===== config.mk =====
export PLATFORM = ihp-sg13g2
export DESIGN_NAME = fifo_unloader_flat
export DESIGN_NICKNAME = d
export VERILOG_FILES = /design/src/rtl/fifo_unloader_if.sv /design/src/rtl/fifo_unloader.sv /design/src/flat_wrapper.sv
export SDC_FILE = /design/constraint.sdc
export NUM_CORES = 1
export LEC_CHECK = 0
export BUFFER_PORTS_ARGS = -buffer_cell sg13g2_buf_1
export CAP_MARGIN = 20
export CORE_MARGIN = 20
export CORE_UTILIZATION = 56
export DETAILED_ROUTE_END_ITERATION = 8
export PLACE_DENSITY_LB_ADDON = 0.1
export SETUP_SLACK_MARGIN = 0.3
export SLEW_MARGIN = 20
export SYNTH_ARGS = -nofsm -noshare
export SYNTH_HDL_FRONTEND = slang
export SYNTH_SLANG_ARGS = --single-unit

===== constraint.sdc =====
create_clock -name clk -period 1.5 [get_ports clk]
set_clock_uncertainty 0.1 [all_clocks]
set_input_delay 0.15 -clock clk [delete_from_list [all_inputs] [get_ports clk]]
set_output_delay 0.15 -clock clk [all_outputs]
set_load 0.05 [all_outputs]

===== src/rtl/fifo_unloader_if.sv =====
// FIFO-side and output-stream signals of the result drain stage.
// master = the unloader, slave = the FIFO/readout side.
interface fifo_unloader_if #(
   parameter int W = 32
);
   logic          fifo_wr_en;
   logic          fifo_rd_en;
   logic [W+1:0]  fifo_data;
   logic          out_valid;
   logic          out_ready;
   logic [W-1:0]  out_data;
   logic [1:0]    out_exc;
   logic [7:0]    out_index;

   modport master (
      input  fifo_wr_en, fifo_data, out_ready,
      output fifo_rd_en, out_valid, out_data, out_exc, out_index
   );

   modport slave (
      output fifo_wr_en, fifo_data, out_ready,
      input  fifo_rd_en, out_valid, out_data, out_exc, out_index
   );
endinterface


===== src/rtl/fifo_unloader.sv =====
// Drains N_WORDS FloPoCo words from the result FIFO onto a valid/ready stream; read-to-valid 2 cycles.
// Backpressure: a 2-entry skid absorbs in-flight reads, so out_ready low only throttles fifo_rd_en.
module fifo_unloader #(
   parameter int W       = 32,
   parameter int ADDR    = 2,
   parameter int N_WORDS = 4
) (
   input  logic             clk,
   input  logic             rst,
   input  logic             start,
   fifo_unloader_if.master  bus,
   output logic             busy,
   output logic             done,
   output logic             err
);

   typedef enum logic [1:0] {IDLE, DRAIN, WAIT, DONE} state_t;

   localparam logic [7:0]    N_TOTAL = 8'(N_WORDS);
   localparam logic [7:0]    N_LAST  = 8'(N_WORDS - 1);
   localparam logic [ADDR:0] OCC_MAX = {1'b1, {ADDR{1'b0}}};

   state_t        state, state_nxt;
   logic [ADDR:0] occ;
   logic [7:0]    issued;
   logic [7:0]    delivered;
   logic [W+1:0]  skid0;
   logic [W+1:0]  skid1;
   logic [1:0]    used;
   logic          inflight;
   logic          pop;
   logic          rd_en;
   logic          occ_inc;
   logic [2:0]    pending;

   assign bus.out_valid = (used != 2'd0);
   assign pop           = bus.out_valid && bus.out_ready;
   assign occ_inc       = bus.fifo_wr_en && (occ != OCC_MAX);
   assign pending       = {1'b0, used} + {2'b00, inflight};

   // A read may be issued only if the skid still has room once this cycle's pop leaves.
   assign rd_en = (state == DRAIN) && (occ != '0) && (issued < N_TOTAL) &&
                  (pending < (3'd2 + {2'b00, pop}));

   assign bus.fifo_rd_en = rd_en;
   assign bus.out_data   = skid0[W-1:0];
   assign bus.out_exc    = skid0[W+1:W];
   assign bus.out_index  = delivered;
   assign busy           = (state == DRAIN) || (state == WAIT);
   assign done           = (state == DONE);

   always_comb begin
      state_nxt = state;
      case (state)
         IDLE:    if (start) state_nxt = DRAIN;
         DRAIN: begin
            if (pop && (delivered == N_LAST)) state_nxt = DONE;
            else if (issued == N_TOTAL)       state_nxt = WAIT;
         end
         WAIT:    if (pop && (delivered == N_LAST)) state_nxt = DONE;
         DONE:    state_nxt = IDLE;
         default: state_nxt = IDLE;
      endcase
   end

   always_ff @(posedge clk) begin
      if (rst) begin
         state     <= IDLE;
         occ       <= '0;
         issued    <= '0;
         delivered <= '0;
         err       <= 1'b0;
         skid0     <= '0;
         skid1     <= '0;
         used      <= 2'd0;
         inflight  <= 1'b0;
      end else begin
         state    <= state_nxt;
         occ      <= occ + {{ADDR{1'b0}}, occ_inc} - {{ADDR{1'b0}}, rd_en};
         inflight <= rd_en;

         if ((state == IDLE) && start) begin
            issued    <= '0;
            delivered <= '0;
            err       <= 1'b0;
         end else begin
            if (rd_en) issued <= issued + 8'd1;
            if (pop) begin
               delivered <= delivered + 8'd1;
               if (skid0[W+1]) err <= 1'b1;
            end
         end

         // Head is always skid0; returning read data lands behind whatever stays.
         case ({inflight, pop})
            2'b01: begin
               skid0 <= skid1;
               used  <= used - 2'd1;
            end
            2'b10: begin
               if (used == 2'd0) skid0 <= bus.fifo_data;
               else              skid1 <= bus.fifo_data;
               used <= used + 2'd1;
            end
            2'b11: begin
               if (used == 2'd2) begin
                  skid0 <= skid1;
                  skid1 <= bus.fifo_data;
               end else begin
                  skid0 <= bus.fifo_data;
               end
            end
            default: ;
         endcase
      end
   end

endmodule


===== src/flat_wrapper.sv =====
// flat-port wrapper written by rule: the top's interface ports become plain ports
module fifo_unloader_flat 
#(
   parameter int W       = 32,
   parameter int ADDR    = 2,
   parameter int N_WORDS = 4
)
  (clk, rst, start, busy, done, err, bus_fifo_wr_en, bus_fifo_data, bus_out_ready, bus_fifo_rd_en, bus_out_valid, bus_out_data, bus_out_exc, bus_out_index);
  fifo_unloader_if #(.W(W)) bus_i ();
  input  logic clk;
  input  logic rst;
  input  logic start;
  output logic busy;
  output logic done;
  output logic err;
  input wire logic [$bits(bus_i.fifo_wr_en)-1:0] bus_fifo_wr_en;
  input wire logic [$bits(bus_i.fifo_data)-1:0] bus_fifo_data;
  input wire logic [$bits(bus_i.out_ready)-1:0] bus_out_ready;
  output wire logic [$bits(bus_i.fifo_rd_en)-1:0] bus_fifo_rd_en;
  output wire logic [$bits(bus_i.out_valid)-1:0] bus_out_valid;
  output wire logic [$bits(bus_i.out_data)-1:0] bus_out_data;
  output wire logic [$bits(bus_i.out_exc)-1:0] bus_out_exc;
  output wire logic [$bits(bus_i.out_index)-1:0] bus_out_index;
  assign bus_i.fifo_wr_en = bus_fifo_wr_en;
  assign bus_i.fifo_data = bus_fifo_data;
  assign bus_i.out_ready = bus_out_ready;
  assign bus_fifo_rd_en = bus_i.fifo_rd_en;
  assign bus_out_valid = bus_i.out_valid;
  assign bus_out_data = bus_i.out_data;
  assign bus_out_exc = bus_i.out_exc;
  assign bus_out_index = bus_i.out_index;
  fifo_unloader #(.W(W), .ADDR(ADDR), .N_WORDS(N_WORDS)) u_core (.clk(clk), .rst(rst), .start(start), .bus(bus_i), .busy(busy), .done(done), .err(err));
endmodule

==> run summary, run 1 <==
The flow ran to the end, but the final reports show violations. The final reports fail on max-fanout violations. The nature of the critical path startpoint was a register. In this run the worst path has a maximum fanout of 6. The detailed router put a total of 9790 um of wire on Metal2. After the last flow step, the layout net total stands at 797. The die covers 0.0262 mm^2. The number of clock sinks seen by CTS came out at 93.

Dominant register cell in the synthesized netlist: sg13g2_dfrbpq_1. In the post-synthesis netlist, the biggest area contributors are sg13g2_dfrbpq_1 (55%), sg13g2_nor2_1 (7.8%), sg13g2_mux2_1 (7.4%), sg13g2_nand2_1 (6.6%), sg13g2_a21oi_1 (4.9%). Across every metal layer, demand over resource in global routing totals 8.35%. The run gives 0 as the number of antenna violations at the first check in global routing. For this run, design rule violations remaining after detail routing come to 0. The final count of hold timing violations was 0; the number of max-fanout violations in the final report was 1.

The total of max-cap violations is 0, and the area growth from synthesis to layout is 38.6%. The routed design could run at a clock period as short as 1.36 ns. The worst register-to-register path has a setup slack of 0.14 ns.

On the critical path the largest part of the delay comes from simple AND/OR/NAND/NOR gates. The H-tree generated during clock tree synthesis spans 4 levels. Pin placement for this block handled 86 I/O pins.

The final critical path takes up 90.9% of the cycle. The tools report the arrival time reported for the critical path endpoint as 1.48 ns. The tools report the root cell of the clock tree as sg13g2_buf_4.

The core region area came out at 0.0142 mm^2. TritonCTS built the clock tree. For this design, the slowest cell found on the critical path is sg13g2_dfrbpq_2. The repair_antennas step left the layout with diodes totalling 0. After detailed routing, the average wire length per cell comes to 21.8 um.

The routed design has 16800 um of wire. Synthesis inferred 93 register bits. The tools report the relative max-transition margin as 89.9%.

Prior to clock tree synthesis, the placed netlist has a worst setup slack of 0.116 ns. Entering global routing, the biggest net connects 17 pins. The most common cell in the netlist is sg13g2_dfrbpq_1. Derived from the worst setup path, the maximum achievable clock frequency is 0.734 GHz. The tools report the first-pass iteration count of the detailed router as 4.

Each instance of the synthesized netlist takes up on average 17.5 um^2. The worst path setup slack after routing is 0.137 ns, and the residual overflow from global routing is 0. The horizontal die dimension was 162 um. Sorting the synthesized cells by how often they occur yields sg13g2_dfrbpq_1 (93), sg13g2_nor2_1 (89), sg13g2_nand2_1 (76). The actual transition at the worst max-transition pin works out to 0.253 ns. The final route contains 3990 vias. The first routing iteration left 253 violations. Across the placement rows, the number of tap cells is 0. The number of buffers created by CTS was 17. Setup violations remaining at the end of the flow were counted as 0. For the number of rows created at floorplan, the log shows 31. Start-to-end type of the worst setup path: register to register. The run gives 58.4% as the initial core utilization. The mapped cell area is 0.00832 mm^2. The signal on the critical path passes through nor4_2 > nor2b_2 > nand4_1 > buf_2 > buf_2 > or4_1 > a21o_1 > a21oi_2.

The run gives 2 as the worst-case clock buffer depth. The biggest area consumer among synthesized cells was sg13g2_dfrbpq_1. Adding up every negative setup slack in the final design gives 0 ns.

Synthesis handed over a netlist of 475 instances. Most repeated library cell on the critical path: sg13g2_buf_2. After synthesis, flip-flops and latches occupy 54.8% of the total area.

The clock insertion delay at the later pin of the skew report was 0.33 ns. The HPWL after detailed placement is 11500 um. After clock tree synthesis, the clock-pin slew on the worst setup and hold paths is 0.04 ns. After detailed routing, the number of vias per cell comes to 5.18. For the worst setup path, the data required time is 1.62 ns. The min-delay analysis places its worst path in the category input port to register. The congestion estimate from routability-driven global placement came to 0.511. The quantity of I/O buffers inserted on ports came out at 85.

Detailed routing placed a total of 6540 um of wire on Metal3. The proportion of layout cells with a drive suffix above 1 was 18.3%; the vertical die dimension was 162 um. The number of buffers and inverters on the critical path was 2. The number of synthesis warnings was 1; the share of the synthesized area in the top cell type was 54.8%.

In this run, distinct cell masters in the synthesized netlist total 32. Setup repair after global routing could not meet its margin everywhere. The largest single stage delay on the critical path is 0.19 ns. The power per standard cell area was 516 mW/mm^2.

The worst setup path is captured at a register. For the total count of max-transition violations in the final report, the log shows 0. Static leakage: 248 nW. After detailed routing, the Metal4 layer carries 441 um of wire.

The via count of the first global-routing pass came out at 3941. Once detail routing completed, the nets flagged for antenna violations numbered 0. The first global-routing pass estimated 25300 um of wire. Across the VDD grid, the largest voltage drop is 21.9 mV.
## placed cells by master (no fill, tap or decap), drive strengths merged, types with 7 or more instances in the layout
cell type and n:
mux2 34, a21oi 46, xnor2 7, dlygate4sd3 35, dfrbpq 93, buf 201, nor2 91, and2 9
inv 9, nand2 76, tiehi 93, nor3 38
## flip-flops by register name (all words and copies together), names as in the netlist
register	flops
u_core.occ	3
u_core.state	2
u_core.err	1
u_core.used	2
u_core.skid1	34
u_core.issued	8
u_core.inflight	1
u_core.skid0	34
u_core.bus.out_index	8
## logic make-up (layout without fill, tap and decap cells)
logic type	count (synthesis)	after routing	share of synthesized area (%)
and+or+nand+nor	238	238	23.1
DFF	93	93	54.8
muxes	34	34	7.42
other	1	93	0.0873
buffers and inverters	42	245	6.22
xor gates and xnor gates	12	12	2.09
AOI/OAI and AO/OA	55	55	6.26
## routing by layer
metal | vias to the layer above | share of wire (%) | GRT usage, %
Metal5 | - | 0 | 0
Metal4 | 0 | 2.6 | 0
Metal3 | 86 | 39 | 12.0
Metal2 | 1774 | 58 | 22.7
Metal1 | 2130 | - | -
## area by class of cell
class / instances / area [um^2]
inverters: 6 / 38.1
repair buffers: 208 / 2200
clock inverters: 3 / 16.3
tie cells: 93 / 675
multi-input cells: 339 / 3560
flip-flops and latches: 93 / 4570
clock buffers: 28 / 472
fillers: 567 / 2700
## worst reg2reg max path: stages (launching register included)
cell and delay, ns:
sg13g2_dfrbpq_2 0.19, sg13g2_nor4_2 0.14, sg13g2_nor2b_2 0.14, sg13g2_nand4_1 0.09, sg13g2_buf_2 0.11, sg13g2_buf_2 0.11
sg13g2_or4_1 0.17, sg13g2_a21o_1 0.14, sg13g2_a21oi_2 0.06
## metrics by stage
| step | hold slack (ns) | area [um^2] | utilization (%) | power, W | std cells |
|---|---|---|---|---|---|
| after floorplan | 0.151 | 8990 | - | 0.00410 | 567 |
| after global placement | 0.174 | 9490 | 66.7 | 0.00421 | 661 |
| after detailed placement | 0.177 | 9490 | 66.7 | 0.00422 | 661 |
| after CTS | 0.0534 | 10800 | 76.1 | 0.00585 | 746 |
| after global routing | 0.0873 | 11500 | 81.0 | 0.00613 | 770 |
| final | 0.0820 | 11500 | 81.0 | 0.00595 | 770 |
## report_power, final
group / internal, W / switching (W)
clock: 0.000892 / 0.000635
combinational: 0.000352 / 0.000502
sequential: 0.00352 / 0.0000492
total: 0.00476 / 0.00119
## final timing paths
kind	cells past startpoint	endpoint	start
hold / removal	3	u_core.skid1[2]	rst
setup reg to reg	8	u_core.occ[2]	u_core.issued[4]
setup / recovery	8	u_core.occ[2]	u_core.issued[4]
hold reg to reg	1	u_core.issued[6]	u_core.issued[6]
## what timing repair did
| item | in CTS | in global routing |
|---|---|---|
| endpoints found under the hold margin | 42 | 0 |
| gates resized for setup | 28 | 100 |
| endpoints found under the setup margin | 69 | 80 |
| hold buffers | 35 | 0 |
| pin swaps | 5 | 16 |
| setup buffers | 19 | 24 |
Power figures use the tool's default switching activity.
==> run 2, diff against run 1 <==
--- a/config.mk
+++ b/config.mk
@@ -6,9 +6,10 @@
 export NUM_CORES = 1
 export LEC_CHECK = 0
 export BUFFER_PORTS_ARGS = -buffer_cell sg13g2_buf_1
-export CAP_MARGIN = 20
+export CELL_PAD_IN_SITES_DETAIL_PLACEMENT = 0
+export CELL_PAD_IN_SITES_GLOBAL_PLACEMENT = 2
 export CORE_MARGIN = 20
-export CORE_UTILIZATION = 56
+export CORE_UTILIZATION = 38
 export DETAILED_ROUTE_END_ITERATION = 8
 export PLACE_DENSITY_LB_ADDON = 0.1
 export SETUP_SLACK_MARGIN = 0.3
==> run 2 against run 1 <==
Effect of this change: the flow still finishes with violations (max-fanout violations); die area is 35% higher; via count is 4.8% lower; fmax is 5.5% lower; global-route usage is 1.7 points lower; hold slack better by 0.012 ns; sequential cell count stayed put; critical path type unchanged; total power is 15% higher; largest cell class unchanged.
==> run summary, run 2 (synthesis gave the netlist of run 1 again) <==
The run finished, with violations left. The checks that failed: max-fanout violations. The final route contains 3800 vias.

Counting the buffers created by CTS gives 17. The area of the die was 0.0353 mm^2. In this run the remaining antenna-violating nets after routing total 0.

The run gives 0.693 GHz as the fmax. For this design the top-level I/O count stands at 86. The peak per-stage delay on the critical path came out at 0.18 ns. The power per standard cell area is 594 mW/mm^2. For this run, the detailed router's first-pass iteration total came to 4. The tools report the start point of the critical path as u_core.issued[4].

The tools report the startpoint of the lowest-slack register-to-register path as u_core.issued[4]. For the via count of the first global-routing pass, the log shows 4029. The nature of the critical path startpoint is a register. In the finished design, the share of the clock period the worst path needs comes to 96.1%. Most repeated library cell on the critical path: sg13g2_buf_1.

The per-cell via count in the routed design is 4.99. The tools report the nature of the critical path endpoint as a register. The number of violations reported at the end of detailed-routing iteration 0 came out at 152. The largest registers in the layout are u_core.skid0 (34), u_core.skid1 (34). The run gives 0 as the count of inserted antenna diode cells. The run gives 0 as the total count of max-transition violations in the final report. Global routing used 6.60% of the available tracks. In this run the tightest slew margin relative to its limit is 90.6%. Cell at the slowest stage of the critical path: sg13g2_dfrbpq_1. The min-delay analysis places its worst path in the category input port to register. For this design the static power due to leakage is 669 nW. The vertical die dimension was 188 um.

Across the placement rows, the number of tap cells is 0. The logs give 0.524 for the final weighted congestion of routability-driven global placement and 0 for the final count of hold timing violations. Together, buffers and inverters on the worst path number 5. The total of max-cap violations came out at 0. TritonCTS built the clock tree.

The clock edge transition at the registers on the reported setup and hold paths was 0.03 ns; the number of rows created at floorplan was 38. The total overflow left after global routing is 0. Summing internal, switching and leakage power gives 0.00682 W. Setup repair after global routing could not meet its margin everywhere.

The count of buffers added on input and output ports is 85. For the pin with the worst max-slew slack, the measured transition is 0.237 ns. The post-route netlist has 10.5% of its cells at a drive strength greater than 1. The tools report the initial core utilization as 39.3%.

Summed over all layers, the routed wires come to 16700 um. For the worst setup path, the data required time is 1.58 ns. The signal on the critical path passes through nor4_2 > nor2b_2 > nand4_1 > buf_1 > buf_1 > buf_1 > buf_2 > buf_2 > or3_2 > nand3_1 > a21oi_2. The start-to-end type of the worst setup path is register to register. The final net count came out at 789. Leaving out fill and tap cells, the most frequent cell in the layout is sg13g2_buf_1. The run gives 1 as the number of max-fanout violations in the final report. The horizontal die dimension was 188 um. The setup total negative slack is 0 ns. The area growth from synthesis to layout is 38.0%. The launch instance of the worst min-delay path was bus_fifo_wr_en. In the layout the commonest cells are sg13g2_buf_1 (139), sg13g2_tiehi (93), sg13g2_nor2_1 (87). The family of cells with the greatest summed delay on the critical path is simple AND/OR/NAND/NOR gates. Timing analysis after detailed placement gives a worst setup slack of 0.103 ns. In this run the clock root is driven by a sg13g2_buf_8. CTS saw 93 sinks. Of all nets on the critical path, the largest fanout is 2. The logs give 0 for the number of setup violations in the final report and 2 for the worst-case clock buffer depth. For the worst-skew pair, the clock arrives at the later sink with an insertion delay of 0.30 ns.

After floorplanning, the core was sized to cover 0.0212 mm^2. The HPWL after detailed placement is 12500 um. For the finished layout, the period the worst path requires is 1.44 ns. The tools report the number of antenna violations at the first check in global routing as 0. Setup slack closes at 0.0579 ns. The arrival time reported for the critical path endpoint came out at 1.52 ns.

IR analysis of the VDD net gives a maximum drop of 10.7 mV. The first global-routing pass estimated 26400 um of wire. The average wire per standard cell came out at 21.9 um. In the routed design, unresolved DRC markers number 0. The minimum hold slack is 0.0943 ns. Entering global routing, the biggest net connects 17 pins. The filler cells instantiated in the layout total 1213. In this run the number of H-tree levels came out at 4.
run 2: changes by cell type in the layout (fill, tap and decap cells not counted), sizes merged:
cell	change
buf	-9
dlygate4sd3	+1
run 2: worst paths after layout:
kind                                          to  slack, ns  depth (start not counted)
worst max register to register     u_core.occ[2]       0.06                         11
worst min-delay path               u_core.occ[1]       0.09                          4
worst min register to register  u_core.issued[5]       0.18                          1
worst max-delay path               u_core.occ[2]       0.06                         11
run 2: worst min-delay path: stages:
cell and delay, ns:
sg13g2_buf_1 0.09, sg13g2_a21oi_1 0.08, sg13g2_a221oi_1 0.09, sg13g2_nor3_1 0.05
run 2: final cells by class:
cell class	instances	area, um^2	area share, %
clock buffer	28	829	7.22
clock inverter	3	16.3	0.142
inverter	6	39.9	0.348
multi-input combinational	339	3270	28.5
sequential	93	4570	39.8
tie	93	675	5.88
timing repair buffer	200	2080	18.1
run 2: where the power goes:
group	total [W]	internal, W	switching (W)
Clock	0.00247	0.00168	0.000780
Combinational	0.000788	0.000333	0.000456
Sequential	0.00357	0.00352	0.0000473
Total	0.00682	0.00554	0.00128
run 2: repair_timing:
action / CTS / global route
endpoints found under the hold margin: 36 / 0
pin swaps: 6 / 7
hold buffers: 36 / 0
setup endpoints to repair: 76 / 83
resized for setup: 25 / 32
setup buffers: 16 / 16
run 2: metrics by stage:
stage / std cells / instance area (um^2) / utilization (%)
after floorplan: 567 / 8990 / -
after global placement: 663 / 9550 / 45.1
after detailed placement: 663 / 9550 / 45.1
after CTS: 746 / 11200 / 52.8
after global routing: 762 / 11500 / 54.2
final: 762 / 11500 / 54.2
run 2: per-layer routing:
layer	wire length [um]	vias up	GRT usage, %
Metal1	-	2114	-
Metal2	9400	1648	17.0
Metal3	7120	38	10.2
Metal4	157	0	0
Metal5	0	-	0
==> run 3, diff against run 2 <==
--- a/config.mk
+++ b/config.mk
@@ -12,6 +12,7 @@
 export CORE_UTILIZATION = 38
 export DETAILED_ROUTE_END_ITERATION = 8
 export PLACE_DENSITY_LB_ADDON = 0.1
+export RECOVER_POWER = 25
 export SETUP_SLACK_MARGIN = 0.3
 export SLEW_MARGIN = 20
 export SYNTH_ARGS = -nofsm -noshare
==> run 3 against run 2 <==
Effect of this change: the flow still finishes with violations (max-fanout violations); sequential share of layout area about the same; total power about the same; critical endpoint unchanged; sequential cell count unchanged.
==> run summary, run 3 (synthesis gave the netlist of run 1 again) <==
After layout, the worst path uses 96.1% of the clock period. The placed instances occupy a cell area of 0.00955 mm^2. For the finished layout, the period the worst path requires is 1.44 ns. The flow ran to the end, but the final reports show violations.

STA puts the critical path data arrival time at 1.52 ns. After detailed routing, the number of remaining DRC violations is 0. Summing all non-filler instances in the final layout gives an area of 0.0115 mm^2. The number of setup violations in the final report came out at 0. The tools report the worst voltage drop across the vdd grid as 10.8 mV.

Once placement completed, the tool counted placed cells totaling 663. The floorplan step set the die height to 188 um. The largest individual stage delay along the critical path comes from the cell sg13g2_dfrbpq_1.

The number of antenna diodes in the final layout is 0. The final net count is 789, and the largest fanout of any net on the critical path is 2. The tools report the total wirelength of the detailed-routed design as 16700 um.

The run gives 762 as the count of non-filler cells in the finished layout. The logs give 6.60% for the overall routing resource usage and 4029 for the via count of the first global-routing pass. The number of clock sinks seen by CTS came out at 93.

The number of violations reported at the end of detailed-routing iteration 0 was 150. The library cell used most frequently in the layout, excluding fill and tap cells, is sg13g2_buf_1. The tools report the number of antenna violations at the first check in global routing as 0. Number of max-fanout violations in the final report: 1. The worst path setup slack after routing was 0.0591 ns. The flow inserted 0 tap cells. The count of nets left with antenna violations once routing finished came out at 0. CTS built an H-tree with a depth of 4. Compared with the post-synthesis result, the final layout area differs by 38.0%. The first global-routing pass estimated 26400 um of wire. The count of pins on the block boundary is 86, and the quantity of I/O buffers inserted on ports is 85.

The checks that failed: max-fanout violations. Summing over every cut layer, the via total after detailed routing is 3793. The largest single stage delay on the critical path is 0.18 ns. The clock edge transition at the registers on the reported setup and hold paths was 0.03 ns. The initial core utilization is 39.3%.

The logs give 2 for the worst-case clock buffer depth and 0 for the total of max-cap violations. The top cell types in the final layout, fill and taps aside, are sg13g2_buf_1 (139), sg13g2_tiehi (93), sg13g2_nor2_1 (87), sg13g2_dfrbpq_1 (87), sg13g2_nand2_1 (73). The tools report the pre-CTS setup slack as 0.103 ns. The relative max-transition margin was 90.6%. The start-to-end type of the worst setup path is register to register. The per-cell via count in the routed design is 4.98. The root cell of the clock tree is sg13g2_buf_8. In this run the static leakage power is 669 nW. Traced cell by cell, the critical path runs through nor4_2 > nor2b_2 > nand4_1 > buf_1 > buf_1 > buf_1 > buf_2 > buf_2 > or3_2 > nand3_1 > a21oi_2. The setup total negative slack is 0 ns.

TritonCTS built the clock tree. Setup repair after global routing could not meet its margin everywhere. For the final count of hold timing violations, the log shows 0. Routability-driven placement finished with a final weighted congestion of 0.524. The power per standard cell area was 594 mW/mm^2.

The nature of the critical path startpoint was a register. The pre-antenna-repair detailed-routing pass consisted of 4 iterations. The average wire per standard cell is 21.9 um. The total count of max-transition violations in the final report was 0; the actual transition at the worst max-transition pin was 0.237 ns. The tightest min-delay check is of the input port to register type. In the final layout, the registers with the most flip-flops are u_core.skid0 (34), u_core.skid1 (34).

The largest net degree at the start of global routing came out at 17. From left edge to right edge, the die measures 188 um. Clock latency on the worst-skew pair, taken at its later pin, is 0.30 ns. The nature of the critical path endpoint is a register. The number of clock buffers added by TritonCTS is 17.

In this run the core area contains 38 standard-cell rows. After global routing the overflow that remains totals 0. In this design, the critical path's most frequently occurring cell is sg13g2_buf_1. Static timing analysis puts the maximum clock frequency at 0.694 GHz. For the half-perimeter wire length after detailed placement, the log shows 12500 um. In the final layout, the share of cells above drive strength 1 is 10.2%.

The area of the die is 0.0353 mm^2, and the worst endpoint required time is 1.58 ns. Core region area: 0.0212 mm^2. Summing internal, switching and leakage power gives 0.00682 W.
[run 3: cell types whose count changed in the layout (fill, tap and decap cells not counted)]
cell / delta
sg13g2_dfrbpq_1: +2
sg13g2_dfrbpq_2: -2
[run 3: repair_timing]
item                                    CTS  global route
hold buffers                             36             0
resized for setup                        25            32
endpoints found under the setup margin   76            83
endpoints found under the hold margin    36             0
setup buffers                            16            16
pin swaps                                 6             7
[run 3: worst paths after layout]
| kind | startpoint | end | slack (ns) | depth (start not counted) |
|---|---|---|---|---|
| setup reg to reg | u_core.issued[4] | u_core.occ[2] | 0.06 | 11 |
| hold / removal | bus_fifo_wr_en | u_core.occ[1] | 0.09 | 4 |
| hold reg to reg | u_core.issued[5] | u_core.issued[5] | 0.18 | 1 |
| setup / recovery | u_core.issued[4] | u_core.occ[2] | 0.06 | 11 |
[run 3: critical path: cells and delay by family (launching register included)]
| kind | cells | cell delay [ns] |
|---|---|---|
| flops | 1 | 0.18 |
| simple gates | 5 | 0.62 |
| buf+inv | 5 | 0.36 |
| compound gates | 1 | 0.06 |
[run 3: stage by stage]
step	util [%]	hold WS, ns
after floorplan	-	0.151
after global placement	45.1	0.174
after detailed placement	45.1	0.178
after CTS	52.8	0.0681
after global routing	54.2	0.0800
final	54.2	0.0942
[run 3: layout make-up]
cell class	instances	area, um^2
inverters	6	39.9
repair buffers	200	2080
clock buffers	28	829
clock inverters	3	16.3
fillers	1214	9690
flip-flops and latches	93	4570
multi-input cells	339	3270
tie cells	93	675
[run 3: where the power goes]
part	switching (W)	internal, W	total (W)
logic	0.000456	0.000333	0.000789
registers	0.0000475	0.00352	0.00357
clock network	0.000780	0.00168	0.00246
total	0.00128	0.00554	0.00682
[run 3: layer usage]
layer | global-route usage [%] | wire (um) | up-vias | part of all wire, %
Metal5 | 0 | 0 | - | 0
Metal4 | 0 | 133 | 0 | 0.80
Metal3 | 10.2 | 7110 | 34 | 43
Metal2 | 17.0 | 9460 | 1646 | 57
Metal1 | - | - | 2113 | -
